**config.mk**
```make
export PLATFORM = ihp-sg13g2
export DESIGN_NAME = stepper_phase_driver_flat
export DESIGN_NICKNAME = d
export VERILOG_FILES = /design/src/rtl/stepper_phase_driver_if.sv /design/src/rtl/stepper_phase_driver.sv /design/src/flat_wrapper.sv
export SDC_FILE = /design/constraint.sdc
export NUM_CORES = 1
export LEC_CHECK = 0
export ABC_CLOCK_PERIOD_IN_PS = 2900
export BUFFER_PORTS_ARGS = -buffer_cell sg13g2_buf_2
export CELL_PAD_IN_SITES_DETAIL_PLACEMENT = 1
export CELL_PAD_IN_SITES_GLOBAL_PLACEMENT = 2
export CORE_MARGIN = 35
export CORE_UTILIZATION = 44
export DETAILED_ROUTE_END_ITERATION = 10
export PLACE_DENSITY = 0.95
export SYNTH_ARGS = -nofsm -noshare
export SYNTH_HDL_FRONTEND = slang
export SYNTH_SLANG_ARGS = --single-unit
export TNS_END_PERCENT = 30
```
**constraint.sdc**
```tcl
create_clock -name clk -period 2.9 [get_ports clk]
set_clock_uncertainty 0.2 [all_clocks]
set_input_delay 0.145 -clock clk [delete_from_list [all_inputs] [get_ports clk]]
set_output_delay 0.145 -clock clk [all_outputs]
set_load 0.1 [all_outputs]
```
**src/rtl/stepper_phase_driver_if.sv**
```systemverilog
// Speed/run request in, coil drive and position status out, for the stepper phase driver.
interface stepper_phase_driver_if;
  logic [2:0]  speed_i;
  logic        enable_i;
  logic        dir_i;
  logic [3:0]  coils_o;
  logic        step_o;
  logic        running_o;
  logic [15:0] pos_o;

  modport master (
    output speed_i, enable_i, dir_i,
    input  coils_o, step_o, running_o, pos_o
  );

  modport slave (
    input  speed_i, enable_i, dir_i,
    output coils_o, step_o, running_o, pos_o
  );
endinterface

```
**src/rtl/stepper_phase_driver.sv**
```systemverilog
// Filters an asynchronous 3-bit speed code and sequences unipolar stepper coils at k*RATE_UNIT steps/s.
// Outputs are registered; a speed change takes effect only at the next step boundary.
module stepper_phase_driver #(
  parameter int CLK_HZ    = 50_000_000,
  parameter int RATE_UNIT = 100,
  parameter int HALF_STEP = 0,
  parameter int HOLD      = 1
) (
  input  logic                   clk,
  input  logic                   rst_n,
  stepper_phase_driver_if.slave  bus
);

  localparam logic [0:0] IDLE = 1'b0;
  localparam logic [0:0] RUN  = 1'b1;

  localparam logic [31:0] P1 = 32'(CLK_HZ / (RATE_UNIT * 1));
  localparam logic [31:0] P2 = 32'(CLK_HZ / (RATE_UNIT * 2));
  localparam logic [31:0] P3 = 32'(CLK_HZ / (RATE_UNIT * 3));
  localparam logic [31:0] P4 = 32'(CLK_HZ / (RATE_UNIT * 4));
  localparam logic [31:0] P5 = 32'(CLK_HZ / (RATE_UNIT * 5));
  localparam logic [31:0] P6 = 32'(CLK_HZ / (RATE_UNIT * 6));

  logic [2:0]  s1_q, s2_q, s3_q;
  logic [2:0]  code_a_q, code_a_d;
  logic [0:0]  state_q, state_d;
  logic [31:0] cnt_q, cnt_d;
  logic [2:0]  idx_q, idx_d;
  logic [3:0]  coils_q, coils_d;
  logic        step_q, step_d;
  logic [15:0] pos_q, pos_d;

  logic        valid;
  logic [31:0] period_sel;
  logic [2:0]  idx_raw;
  logic [2:0]  idx_next;

  function automatic logic [3:0] pattern(input logic [2:0] i);
    logic [3:0] p;
    if (HALF_STEP != 0) begin
      case (i)
        3'd0:    p = 4'b1000;
        3'd1:    p = 4'b1100;
        3'd2:    p = 4'b0100;
        3'd3:    p = 4'b0110;
        3'd4:    p = 4'b0010;
        3'd5:    p = 4'b0011;
        3'd6:    p = 4'b0001;
        default: p = 4'b1001;
      endcase
    end else begin
      case (i[1:0])
        2'd0:    p = 4'b1100;
        2'd1:    p = 4'b0110;
        2'd2:    p = 4'b0011;
        default: p = 4'b1001;
      endcase
    end
    return p;
  endfunction

  // A new code is accepted only after it has been seen on two consecutive synchroniser stages.
  always_comb begin
    code_a_d = code_a_q;
    if (s2_q == s3_q) code_a_d = s2_q;
  end

  assign valid = (code_a_q != 3'd0) && (code_a_q != 3'd7);

  always_comb begin
    case (code_a_q)
      3'd1:    period_sel = P1;
      3'd2:    period_sel = P2;
      3'd3:    period_sel = P3;
      3'd4:    period_sel = P4;
      3'd5:    period_sel = P5;
      3'd6:    period_sel = P6;
      default: period_sel = P1;
    endcase
  end

  assign idx_raw  = bus.dir_i ? (idx_q + 3'd1) : (idx_q - 3'd1);
  assign idx_next = (HALF_STEP != 0) ? idx_raw : {1'b0, idx_raw[1:0]};

  always_comb begin
    state_d = state_q;
    cnt_d   = cnt_q;
    idx_d   = idx_q;
    coils_d = coils_q;
    step_d  = 1'b0;
    pos_d   = pos_q;
    case (state_q)
      IDLE: begin
        if (bus.enable_i && valid) begin
          state_d = RUN;
          cnt_d   = period_sel;
          coils_d = pattern(idx_q);
        end else if (HOLD == 0) begin
          coils_d = 4'b0000;
        end
      end
      default: begin
        // Stopping takes priority over a step due on the same edge.
        if (!bus.enable_i || !valid) begin
          state_d = IDLE;
          if (HOLD == 0) coils_d = 4'b0000;
        end else if (cnt_q == 32'd1) begin
          step_d  = 1'b1;
          idx_d   = idx_next;
          coils_d = pattern(idx_next);
          pos_d   = bus.dir_i ? (pos_q + 16'd1) : (pos_q - 16'd1);
          cnt_d   = period_sel;
        end else if (cnt_q > 32'd1) begin
          cnt_d = cnt_q - 32'd1;
        end
      end
    endcase
  end

  always_ff @(posedge clk or negedge rst_n) begin
    if (!rst_n) begin
      s1_q     <= 3'd0;
      s2_q     <= 3'd0;
      s3_q     <= 3'd0;
      code_a_q <= 3'd0;
      state_q  <= IDLE;
      cnt_q    <= 32'd0;
      idx_q    <= 3'd0;
      coils_q  <= 4'b0000;
      step_q   <= 1'b0;
      pos_q    <= 16'd0;
    end else begin
      s1_q     <= bus.speed_i;
      s2_q     <= s1_q;
      s3_q     <= s2_q;
      code_a_q <= code_a_d;
      state_q  <= state_d;
      cnt_q    <= cnt_d;
      idx_q    <= idx_d;
      coils_q  <= coils_d;
      step_q   <= step_d;
      pos_q    <= pos_d;
    end
  end

  assign bus.coils_o   = coils_q;
  assign bus.step_o    = step_q;
  assign bus.running_o = (state_q == RUN);
  assign bus.pos_o     = pos_q;

endmodule

```
**src/flat_wrapper.sv**
```systemverilog
// flat-port wrapper written by rule: the top's interface ports become plain ports
module stepper_phase_driver_flat 
#(
  parameter int CLK_HZ    = 50_000_000,
  parameter int RATE_UNIT = 100,
  parameter int HALF_STEP = 0,
  parameter int HOLD      = 1
)
  (clk, rst_n, bus_speed_i, bus_enable_i, bus_dir_i, bus_coils_o, bus_step_o, bus_running_o, bus_pos_o);
  stepper_phase_driver_if bus_i ();
  input  logic clk;
  input  logic rst_n;
  input wire logic [$bits(bus_i.speed_i)-1:0] bus_speed_i;
  input wire logic [$bits(bus_i.enable_i)-1:0] bus_enable_i;
  input wire logic [$bits(bus_i.dir_i)-1:0] bus_dir_i;
  output wire logic [$bits(bus_i.coils_o)-1:0] bus_coils_o;
  output wire logic [$bits(bus_i.step_o)-1:0] bus_step_o;
  output wire logic [$bits(bus_i.running_o)-1:0] bus_running_o;
  output wire logic [$bits(bus_i.pos_o)-1:0] bus_pos_o;
  assign bus_i.speed_i = bus_speed_i;
  assign bus_i.enable_i = bus_enable_i;
  assign bus_i.dir_i = bus_dir_i;
  assign bus_coils_o = bus_i.coils_o;
  assign bus_step_o = bus_i.step_o;
  assign bus_running_o = bus_i.running_o;
  assign bus_pos_o = bus_i.pos_o;
  stepper_phase_driver #(.CLK_HZ(CLK_HZ), .RATE_UNIT(RATE_UNIT), .HALF_STEP(HALF_STEP), .HOLD(HOLD)) u_core (.clk(clk), .rst_n(rst_n), .bus(bus_i));
endmodule
```
* Word-level counts from Yosys, hierarchy flattened
Cells that the tools add are included.
** Storage, ports and cells
- Register bits after elaboration :: 68
- Bits in latches :: 0
- RAM bits :: 0
- ROM bits :: 0
- Bits of input ports :: 7
- Output and inout port bits :: 22
- Logic and storage cells :: 64
- Memories kept :: 0
** Cells by class
- Add/subtract/negate cells :: 5
- Multiply operators :: 0
- Divide/modulo/power cells :: 0
- $lt $le $gt $ge :: 1
- Equal/unequal tests :: 15
- Shift-type cells :: 0
- Multiplexer cells :: 20
- Bitwise operators :: 1
- Reductions and logical operators :: 12
** Operators by type and width (count)
- two-way mux 32 bit :: 5
- one-hot mux 19 bit (5 select lines) :: 1
- equality test 32 x 1 -> 1 bit, second input constant :: 1
- > comparator 32 x 1 -> 1 bit, second input constant :: 1
- subtractor 32 x 1 -> 32 bit, second input constant :: 1
- one-hot mux 4 bit (3 select lines) :: 2
- adder 16 x 1 -> 16 bit, second input constant :: 1
- two-way mux 16 bit :: 1
- two-way mux 4 bit :: 4
- subtractor 16 x 1 -> 16 bit, second input constant :: 1
- equality test 3 bit, second input constant :: 3
- AND reduction 3 bit :: 3
- equality test 3 x 2 -> 1 bit, second input constant :: 2
- two-way mux 1 bit :: 6
- inequality test 3 bit, second input constant :: 2
- equality test 2 x 1 -> 1 bit, second input constant :: 2
- equality test 2 bit, second input constant :: 2
- zero test 2 bit :: 2
- inequality test 2 bit, second input constant :: 2
- equality test 3 bit :: 1
- nonzero test 3 bit :: 1
- adder 2 x 1 -> 2 bit, second input constant :: 1
- logical AND 1 bit :: 2
- zero test 1 bit :: 2
- 5 further kinds :: 5

* Longest topological paths before layout
Gate-level depths: netlist of run 1.
- Depth after elaboration :: 7
- Gate-level depth with buffers :: 10
- Mapped depth without buffers :: 7

* Worst setup path after synthesis of run 1
OpenSTA, ideal clock, no wires.
- Kind :: register to register
- Start :: register u_core.pos_q[1] (netlist: u_core.bus.pos_o[1])
- End :: register u_core.pos_q[15] (netlist: u_core.bus.pos_o[15])
- Library setup time :: 137 ps
- Arrival :: 1488 ps
- Setup slack :: 1074 ps
- Stages on the path, launching flop included :: 7
- Buffers on the path :: 0
- Path through :: dfrbpq_1 > nor4_1 > nand4_1 > or4_1 > nor3_1 > o21ai_1 > xnor2_1
** Between the ends
- Cells in the longest elaborated chain, start to end :: 2
** Ends and longest elaborated chain
- start, declared :: RTL line stepper_phase_driver.sv:31 : logic [15:0] pos_q, pos_d;
- start signal, assigned :: RTL line stepper_phase_driver.sv:142 : pos_q <= pos_d;
- subtractor 16 x 1 -> 16 bit or adder 16 x 1 -> 16 bit (tied branches) :: RTL line stepper_phase_driver.sv:111 : pos_d = bus.dir_i ? (pos_q + 16'd1) : (pos_q - 16'd1);
- two-way mux 16 bit * :: RTL line stepper_phase_driver.sv:111
Mark *: on every way between the ends. The rest lies on a longest branch, timed or not.
A chain may end at the register's enable or synchronous reset.

* Worst setup path in the final report of run 1
- Start :: register u_core.cnt_q[12]
- End :: register u_core.cnt_q[4]
** Between the ends
- Cells in the longest elaborated chain, start to end :: 4
** Ends and longest elaborated chain
- start, declared :: RTL line stepper_phase_driver.sv:27 : logic [31:0] cnt_q, cnt_d;
- start signal, assigned :: RTL line stepper_phase_driver.sv:138 : cnt_q <= cnt_d;
- branches (longest 4 deep; another with > comparator 32 x 1 -> 1 bit)
Several ways; the timed one is not identified. The select of a mux whose other input is x is not followed.

==> results.md, run 1 <==
* Outcome: complete, but fails checks
* Violations in the final reports: negative hold slack, max-fanout violations
* Synth unique cells at 34
* Fin. max-slew vios at 0
* Die Area at 0.03772 mm²
* DR DRC count at 0
* Mean number of vias per cell at 6.767
* Htree depth at 4
* R2R cell count at 7
* Routed wire length at 14030 µm
* WL Metal2 at 7650 µm
* Rel. slew slack at 80.67%
* FILL cells at 1017
* PostCTS Resize Cnt at 0
* Peak Freq at 437.4 MHz
* Power per standard cell area at 382.6 mW/mm²
* Max-fanout violation count at 1
* Leakage at 455.0 nW
* Reg-to-reg setup timing slack at 0.61 ns
* Global placement routability congestion at 0.5027
* # nets final at 473
* Seq/Total Area, Yosys at 49.07%
* Largest net degree at the start of global routing at 17
* Worst-path fanout max at 8
* CP Data Required Time at 2.89 ns
* Tapcell Cnt at 0
* Hold_sp: u_core.s1_q[1]$_DFF_PN0_
* Min-delay worst type: reg -> reg
* Top-count cell post-synth: dfrbpq_1
* Synth Flop Type: dfrbpq_1
* Crit path time final at 2.286 ns
* Chip height at 194.2 µm
* Critical Path AT at 2.28 ns
* Metal3 Routed Length at 5955 µm
* Final hold vios at 1
* Top cells by area in the synthesized netlist: dfrbpq_1 49%, nor2_1 4.4%, xnor2_1 3.8%
* Finish-stage setup viols at 0
* Setup crit start kind: flip-flop
* Top cells by count, synth: 68 x dfrbpq_1, 41 x nor2_1, 28 x nand2_1, 28 x o21ai_1
* Metal4 WL post-DR at 425 µm
* Post-Syn Area at 0.006789 mm²
* GR Overflow Total at 0
* Rows at 32
* First-pass GRT wire length at 22180 µm
* Layout cell share with drive strength beyond 1 at 11.97%
* DP Wirelength at 10270 µm
* Final core utilization at 50.51%
* Die W at 194.2 µm
* Synth top area share at 49.07%
* Area leader, netlist: dfrbpq_1
* Worst-skew pair later-pin latency at 0.33 ns
* Max Used Layer: Metal4
* Crit path kind: reg -> reg
* Core ar. at 0.01498 mm²
* Area growth syn-to-layout at 11.44%
* Initial antenna violation count at 0
* DRT iter0 DRCs at 215
* PortBufs at 28
* CTS tree: done
* Initial DRT Pass Iterations at 4
* RSZ-0062 raised after global routing: false
* Max-cap violations at 0
* Sink Count at 68
* Number of buffers created by CTS at 17
* Worst-Margin Slew at 0.4848 ns
* Syn Inst Count at 403
* Syn_nets at 410
* Post-route ant nets at 0
* Clk buf depth at 2
* Clk root buf: buf_4
* Critical R2R Launch: u_core.cnt_q[12]$_DFFE_PN0P_
* Per-cell routed wire length at 29.48 µm
* FF-to-FF End: u_core.cnt_q[4]$_DFFE_PN0P_
* Initial core utilization at 45.32%
* CP endpoint kind: flip-flop
* Hold Path End: u_core.s2_q[1]$_DFF_PN0_
* Period utilization at 78.84%
* Vias in the first global route at 3377
* Tot GR Track Use at 5.116%
* Hold depth at 0
* Setup TNS at 0 ns
* IR drop worst, VDD at 0.006341 V
* Ys Warns at 1
* Inserted Diodes at 0
* Hold slack at -0.0007888 ns
* DR vias at 3221
* Number of I/O pins at 29
* Clk pin slew, worst setup/hold paths at 0.03 ns
* Yosys reg bits at 68
* Avg Synthesized Cell Area at 16.85 µm²
[state kept, by name (all words and copies together) (netlist names)]
signal,count
u_core.cnt_q,32
u_core.bus.pos_o,16
u_core.bus.coils_o,4
u_core.code_a_q,3
u_core.s1_q,3
u_core.s2_q,3
u_core.s3_q,3
u_core.idx_q,2
u_core.bus.running_o,1
u_core.bus.step_o,1
[cell usage in the layout (no fill, tap or decap)]
master and n:
buf_2 29, or3_1 6, o21ai_1 28, a21oi_2 1, or2_1 12, a221oi_1 1, and2_1 7, nand4_1 19
and4_1 2, nor2_1 41, nand2b_1 7, xnor2_1 18, nor3_1 15, nand2_2 1, buf_1 26, nand2_1 28
xor2_1 15, nor2b_1 6, dfrbpq_1 68, or4_1 8, mux2_1 7, dlygate4sd3_1 7, or2_2 3, nand3b_1 4
and3_1 3, nand3_1 24, inv_2 1, a21oi_1 24, buf_4 1, a22oi_1 14, nor4_2 5, buf_8 16
nor4_1 3, a21o_1 3, inv_1 23
[critical path: stages (launching register included)]
cell and delay, ns:
dfrbpq_1 0.24, nor4_1 0.34, and4_1 0.32, nand4_1 0.45, nand2_2 0.14, buf_1 0.21, or4_1 0.15, nand4_1 0.11
[per-layer routing]
| layer | global-route usage (%) | vias to the layer above |
|---|---|---|
| Metal5 | 0 | - |
| Metal4 | 0 | 0 |
| Metal3 | 7.755 | 80 |
| Metal2 | 13.30 | 1525 |
| Metal1 | - | 1616 |
[stage by stage]
stage / instances / setup slack, ns / hold WS [ns] / cell area, µm² / power, mW
after floorplan: 403 / 1.074 / -0.02277 / 6789 / 2.033
after global placement: 440 / 0.7901 / -0.01381 / 6995 / 2.164
after detailed placement: 440 / 0.6693 / -0.01345 / 6995 / 2.186
after CTS: 476 / 0.6502 / 0.002841 / 7566 / 2.902
after global routing: 476 / 0.4688 / 0.007674 / 7566 / 3.013
final: 476 / 0.6135 / -0.0007888 / 7566 / 2.895
[worst max-delay path by stage]
stage / start / endpoint / slack, ns
5_1_grt: u_core.cnt_q[12]$_DFFE_PN0P_ / u_core.cnt_q[18]$_DFFE_PN0P_ / 0.47
4_1_cts: u_core.cnt_q[12]$_DFFE_PN0P_ / u_core.cnt_q[4]$_DFFE_PN0P_ / 0.65
3_3_place_gp: u_core.cnt_q[4]$_DFFE_PN0P_ / u_core.cnt_q[18]$_DFFE_PN0P_ / 0.79
6_report: u_core.cnt_q[12]$_DFFE_PN0P_ / u_core.cnt_q[4]$_DFFE_PN0P_ / 0.61
3_5_place_dp: u_core.cnt_q[12]$_DFFE_PN0P_ / u_core.cnt_q[18]$_DFFE_PN0P_ / 0.67
2_1_floorplan: u_core.bus.pos_o[1]$_DFFE_PN0P_ / u_core.bus.pos_o[15]$_DFFE_PN0P_ / 1.07
[report_power, final]
part	switching, mW	internal, mW
Sequential	0.118	1.48
Combinational	0.389	0.209
Clock	0.276	0.428
Total	0.782	2.11
[area by class of cell]
type,count,area [µm²],area share (%)
sequential,68,3331,44.03
timing repair buffer,62,566.1,7.482
inverter,12,67.13,0.8873
multi-input combinational,305,3144,41.56
clock buffer,17,391.9,5.180
clock inverter,12,65.32,0.8633
[cells by family (layout without fill, tap and decap cells)]
| logic type | after synthesis | after routing | share of synthesized area, % |
|---|---|---|---|
| flops | 68 | 68 | 49.07 |
| xor+xnor | 33 | 33 | 7.056 |
| compound gates | 71 | 71 | 10.17 |
| buf+inv | 30 | 103 | 4.624 |
| simple gates | 194 | 194 | 27.21 |
| mux | 7 | 7 | 1.871 |
[repair_timing]
action                    in CTS  in global routing
hold buffers                   7                  0
hold endpoints to repair      18                  0
setup buffers                  0                  0
Note: power is estimated with default switching activity, not from simulation.
==> run 2, diff against run 1 <==
Settings changed: ABC_AREA from default to 1, ABC_CLOCK_PERIOD_IN_PS 2900 to 2000, CORE_UTILIZATION 44 to 35, PLACE_DENSITY 0.95 to 0.88.
Clock period 2.9 ns to 2 ns, I/O delays scaled along.
==> run 2 against run 1 <==
  * The run ends with max-fanout violations, negative setup slack unresolved
  * Via count up 19%
  * Count of clock-buffer cells in the layout unchanged
  * Wire length increased by 24%
  * Sequential power is 45% higher
  * Die area is 16% higher
  * First-iteration DRC count fell by 22%
  * Flip-flop and latch count unchanged
  * Sequential share of layout area fell by 7.8 points
  * Worst setup slack worse by 0.95 ns
  * Highest routed layer unchanged
  * Critical path depth rose by 15
  * Power grew 78%
==> results.md, run 2 <==
* Initial DRT Pass Iterations at 4
* Max FFs per register at 32
* Most frequent cells in the layout: 118 x buf_1, 60 x dfrbpq_1, 57 x inv_1
* CTS tree: done
* Hold Path End: u_core.s3_q[0]$_DFF_PN0_
* Worst-Margin Slew at 0.2697 ns
* Final hold vios at 0
* Routed wire length at 17350 µm
* Reg-to-reg setup timing slack at -0.34 ns
* Final WS setup at -0.3410 ns
* Power per standard cell area at 558.5 mW/mm²
* Critical R2R Launch: u_core.cnt_q[6]$_DFFE_PN0P_
* Post-Syn Area at 0.006782 mm²
* Compound-gate portion of the synthesized area at 13.99%
* Area growth syn-to-layout at 36.22%
* DRT iter0 DRCs at 168
* R2R cell count at 22
* FF-to-FF End: u_core.cnt_q[12]$_DFFE_PN0P_
* Fin area at 0.009239 mm²
* GR Overflow Total at 0
* Top cells by area in the synthesized netlist: dfrbpq_1 49%, nand2_1 6.8%, o21ai_1 6.2%
* Tot GR Track Use at 4.733%
* Yosys reg bits at 68
* Most numerous cell on the critical path: buf_1
* Tapcell Cnt at 0
* Initial antenna violation count at 0
* Setup TNS at -2.978 ns
* Finish-stage setup viols at 29
* Vias in the first global route at 3771
* Synth top area share at 49.12%
* Cell Area, Placed at 0.007495 mm²
* Synth Flop Type: dfrbpq_1
* DR DRC count at 0
* Max-fanout violation count at 1
* Die W at 209.2 µm
* Rel. slew slack at 89.24%
* RSZ-0062 raised after global routing: true
* Most flop-heavy register: u_core.cnt_q
* Setup crit start kind: flip-flop
* Simple-gate share of the synthesized area at 22.31%
* DP Wirelength at 11170 µm
* First-pass GRT wire length at 24600 µm
* Min-delay worst type: reg -> reg
* Per-cell routed wire length at 26.49 µm
* Layout cell share with drive strength beyond 1 at 20.46%
* Post-route ant nets at 0
* Metal3 Routed Length at 6821 µm
* Mean number of vias per cell at 5.873
* Crit path cell chain: inv_4, nand4_1, nor2_2, buf_2, inv_4, nor2_2, buf_1, buf_1, buf_1, buf_1, buf_1, buf_1, buf_1, buf_1, buf_1, buf_1, buf_1, buf_1, buf_2, xnor2_1, nand2_1, a22oi_1
* Crit path kind: reg -> reg
* Global placement routability congestion at 0.4939
* Core ar. at 0.01888 mm²
* PortBufs at 28
* CP max stage delay at 0.20 ns
* Max-cap violations at 0
* Seq/Total Area, Yosys at 49.12%
* Leakage at 589.8 nW
* Peak Freq at 427.2 MHz
* Crit path time final at 2.341 ns
* Synth unique cells at 28
* CP Data Required Time at 1.96 ns
* Syn_nets at 466
* # nets final at 652
* CP endpoint kind: flip-flop
* Largest net degree at the start of global routing at 17
* Design Power at 5.160 mW
* Slowest cell on crit path: dfrbpq_2
* Fin. max-slew vios at 0
* Violations in the final reports: max-fanout violations, negative setup slack
* Rows at 36
* Metal4 WL post-DR at 560 µm
* Sink Count at 68
* Ys Warns at 1
* Hold_sp: u_core.s2_q[0]$_DFF_PN0_
* Number of I/O pins at 29
* Hold depth at 0
* Die Area at 0.04377 mm²
* WL Metal2 at 9969 µm
* Worst-path fanout max at 3
* Multiplexer area fraction after synthesis at 0.5351%
* Largest family of logic cells by synthesized area: simple AND/OR/NAND/NOR gates
* Worst-skew pair later-pin latency at 0.30 ns
* Initial core utilization at 35.93%
* Top-count cell post-synth: dfrbpq_1
* Htree depth at 4
* Commonest non-fill, non-tap cell in the layout: buf_1
* Avg Synthesized Cell Area at 14.78 µm²
* IR drop worst, VDD at 0.007735 V
* Critical Path AT at 2.30 ns
* Clk pin slew, worst setup/hold paths at 0.03 ns
* Clk root buf: buf_8
* Clk buf depth at 2
* Top cells by count, synth: 68 x dfrbpq_1, 64 x nand2_1, 51 x inv_1
* DR vias at 3847
* Area leader, netlist: dfrbpq_1
* Outcome: complete, but fails checks
* Inserted Diodes at 0
* Syn Inst Count at 459
* Number of buffers created by CTS at 17
* FILL cells at 1360
* Period utilization at 117.1%
* Chip height at 209.2 µm
* Area share of xor/xnor cells in the synthesized design at 7.277%
run 2: area by class of cell:
cell class	instances	area, µm²	share of cell area [%]
clock buffer	17	749.3	8.111
timing repair buffer	182	1597	17.28
multi-input combinational	317	3124	33.82
sequential	68	3346	36.21
inverter	59	357.4	3.869
clock inverter	12	65.32	0.7070
run 2: how the worst max path moves through the flow:
| stage | from | endpoint | slack (ns) | cells after the start |
|---|---|---|---|---|
| 3_3_place_gp | u_core.cnt_q[6]$_DFFE_PN0P_ | u_core.cnt_q[27]$_DFFE_PN0P_ | -0.05 | 19 |
| 3_5_place_dp | u_core.cnt_q[6]$_DFFE_PN0P_ | u_core.cnt_q[26]$_DFFE_PN0P_ | -0.08 | 22 |
| 5_1_grt | u_core.cnt_q[4]$_DFFE_PN0P_ | u_core.cnt_q[11]$_DFFE_PN0P_ | -0.45 | 23 |
| 2_1_floorplan | u_core.bus.pos_o[1]$_DFFE_PN0P_ | u_core.bus.pos_o[14]$_DFFE_PN0P_ | 0.04 | 20 |
| 6_report | u_core.cnt_q[6]$_DFFE_PN0P_ | u_core.cnt_q[12]$_DFFE_PN0P_ | -0.34 | 22 |
| 4_1_cts | u_core.cnt_q[0]$_DFFE_PN0P_ | u_core.cnt_q[7]$_DFFE_PN0P_ | -0.02 | 25 |
run 2: routing by layer:
| layer | vias to the layer above | global-route usage, % | part of all wire (%) |
|---|---|---|---|
| Metal3 | 85 | 7.188 | 39 |
| Metal2 | 1821 | 12.26 | 57 |
| Metal5 | - | 0 | 0 |
| Metal4 | 0 | 0.009748 | 3.2 |
| Metal1 | 1941 | - | - |
run 2: repair_timing:
action | 4_1_cts | 5_1_grt
gates resized for setup | 10 | 51
setup endpoints to repair | 30 | 48
pin swaps | 3 | 9
setup buffers | 23 | 44
hold buffers | 13 | 0
cloned | 0 | 0
endpoints found under the hold margin | 13 | 0
run 2: cells by family (layout without fill, tap and decap cells):
kind of cell	Yosys count	after routing
xor gates and xnor gates	34	34
and+or+nand+nor	181	181
DFF	68	68
muxes	2	2
buffers and inverters	74	270
AOI/OAI and AO/OA	100	100
run 2: report_power, final:
part	switching, mW	internal, mW	total [mW]
Combinational	0.728	0.413	1.14
Clock	0.502	1.21	1.72
Sequential	0.139	2.16	2.30
run 2: critical path, delay by kind of cell, from the launching register on:
family	cells	cell delay [ns]
buf+inv	16	1.22
simple gates	4	0.41
flops	1	0.20
xor+xnor	1	0.09
compound gates	1	0.09
run 2: stage by stage:
step / setup WS [ns] / hold slack (ns) / util, % / cells
final: -0.3410 / 0.03299 / 48.94 / 655
after global routing: -0.4521 / 0.04462 / 48.94 / 655
after CTS: -0.01535 / 0.02900 / 46.16 / 613
after detailed placement: -0.07968 / -0.01354 / 39.71 / 548
after global placement: -0.04978 / -0.01585 / 39.71 / 548
after floorplan: 0.03579 / -0.06777 / - / 459
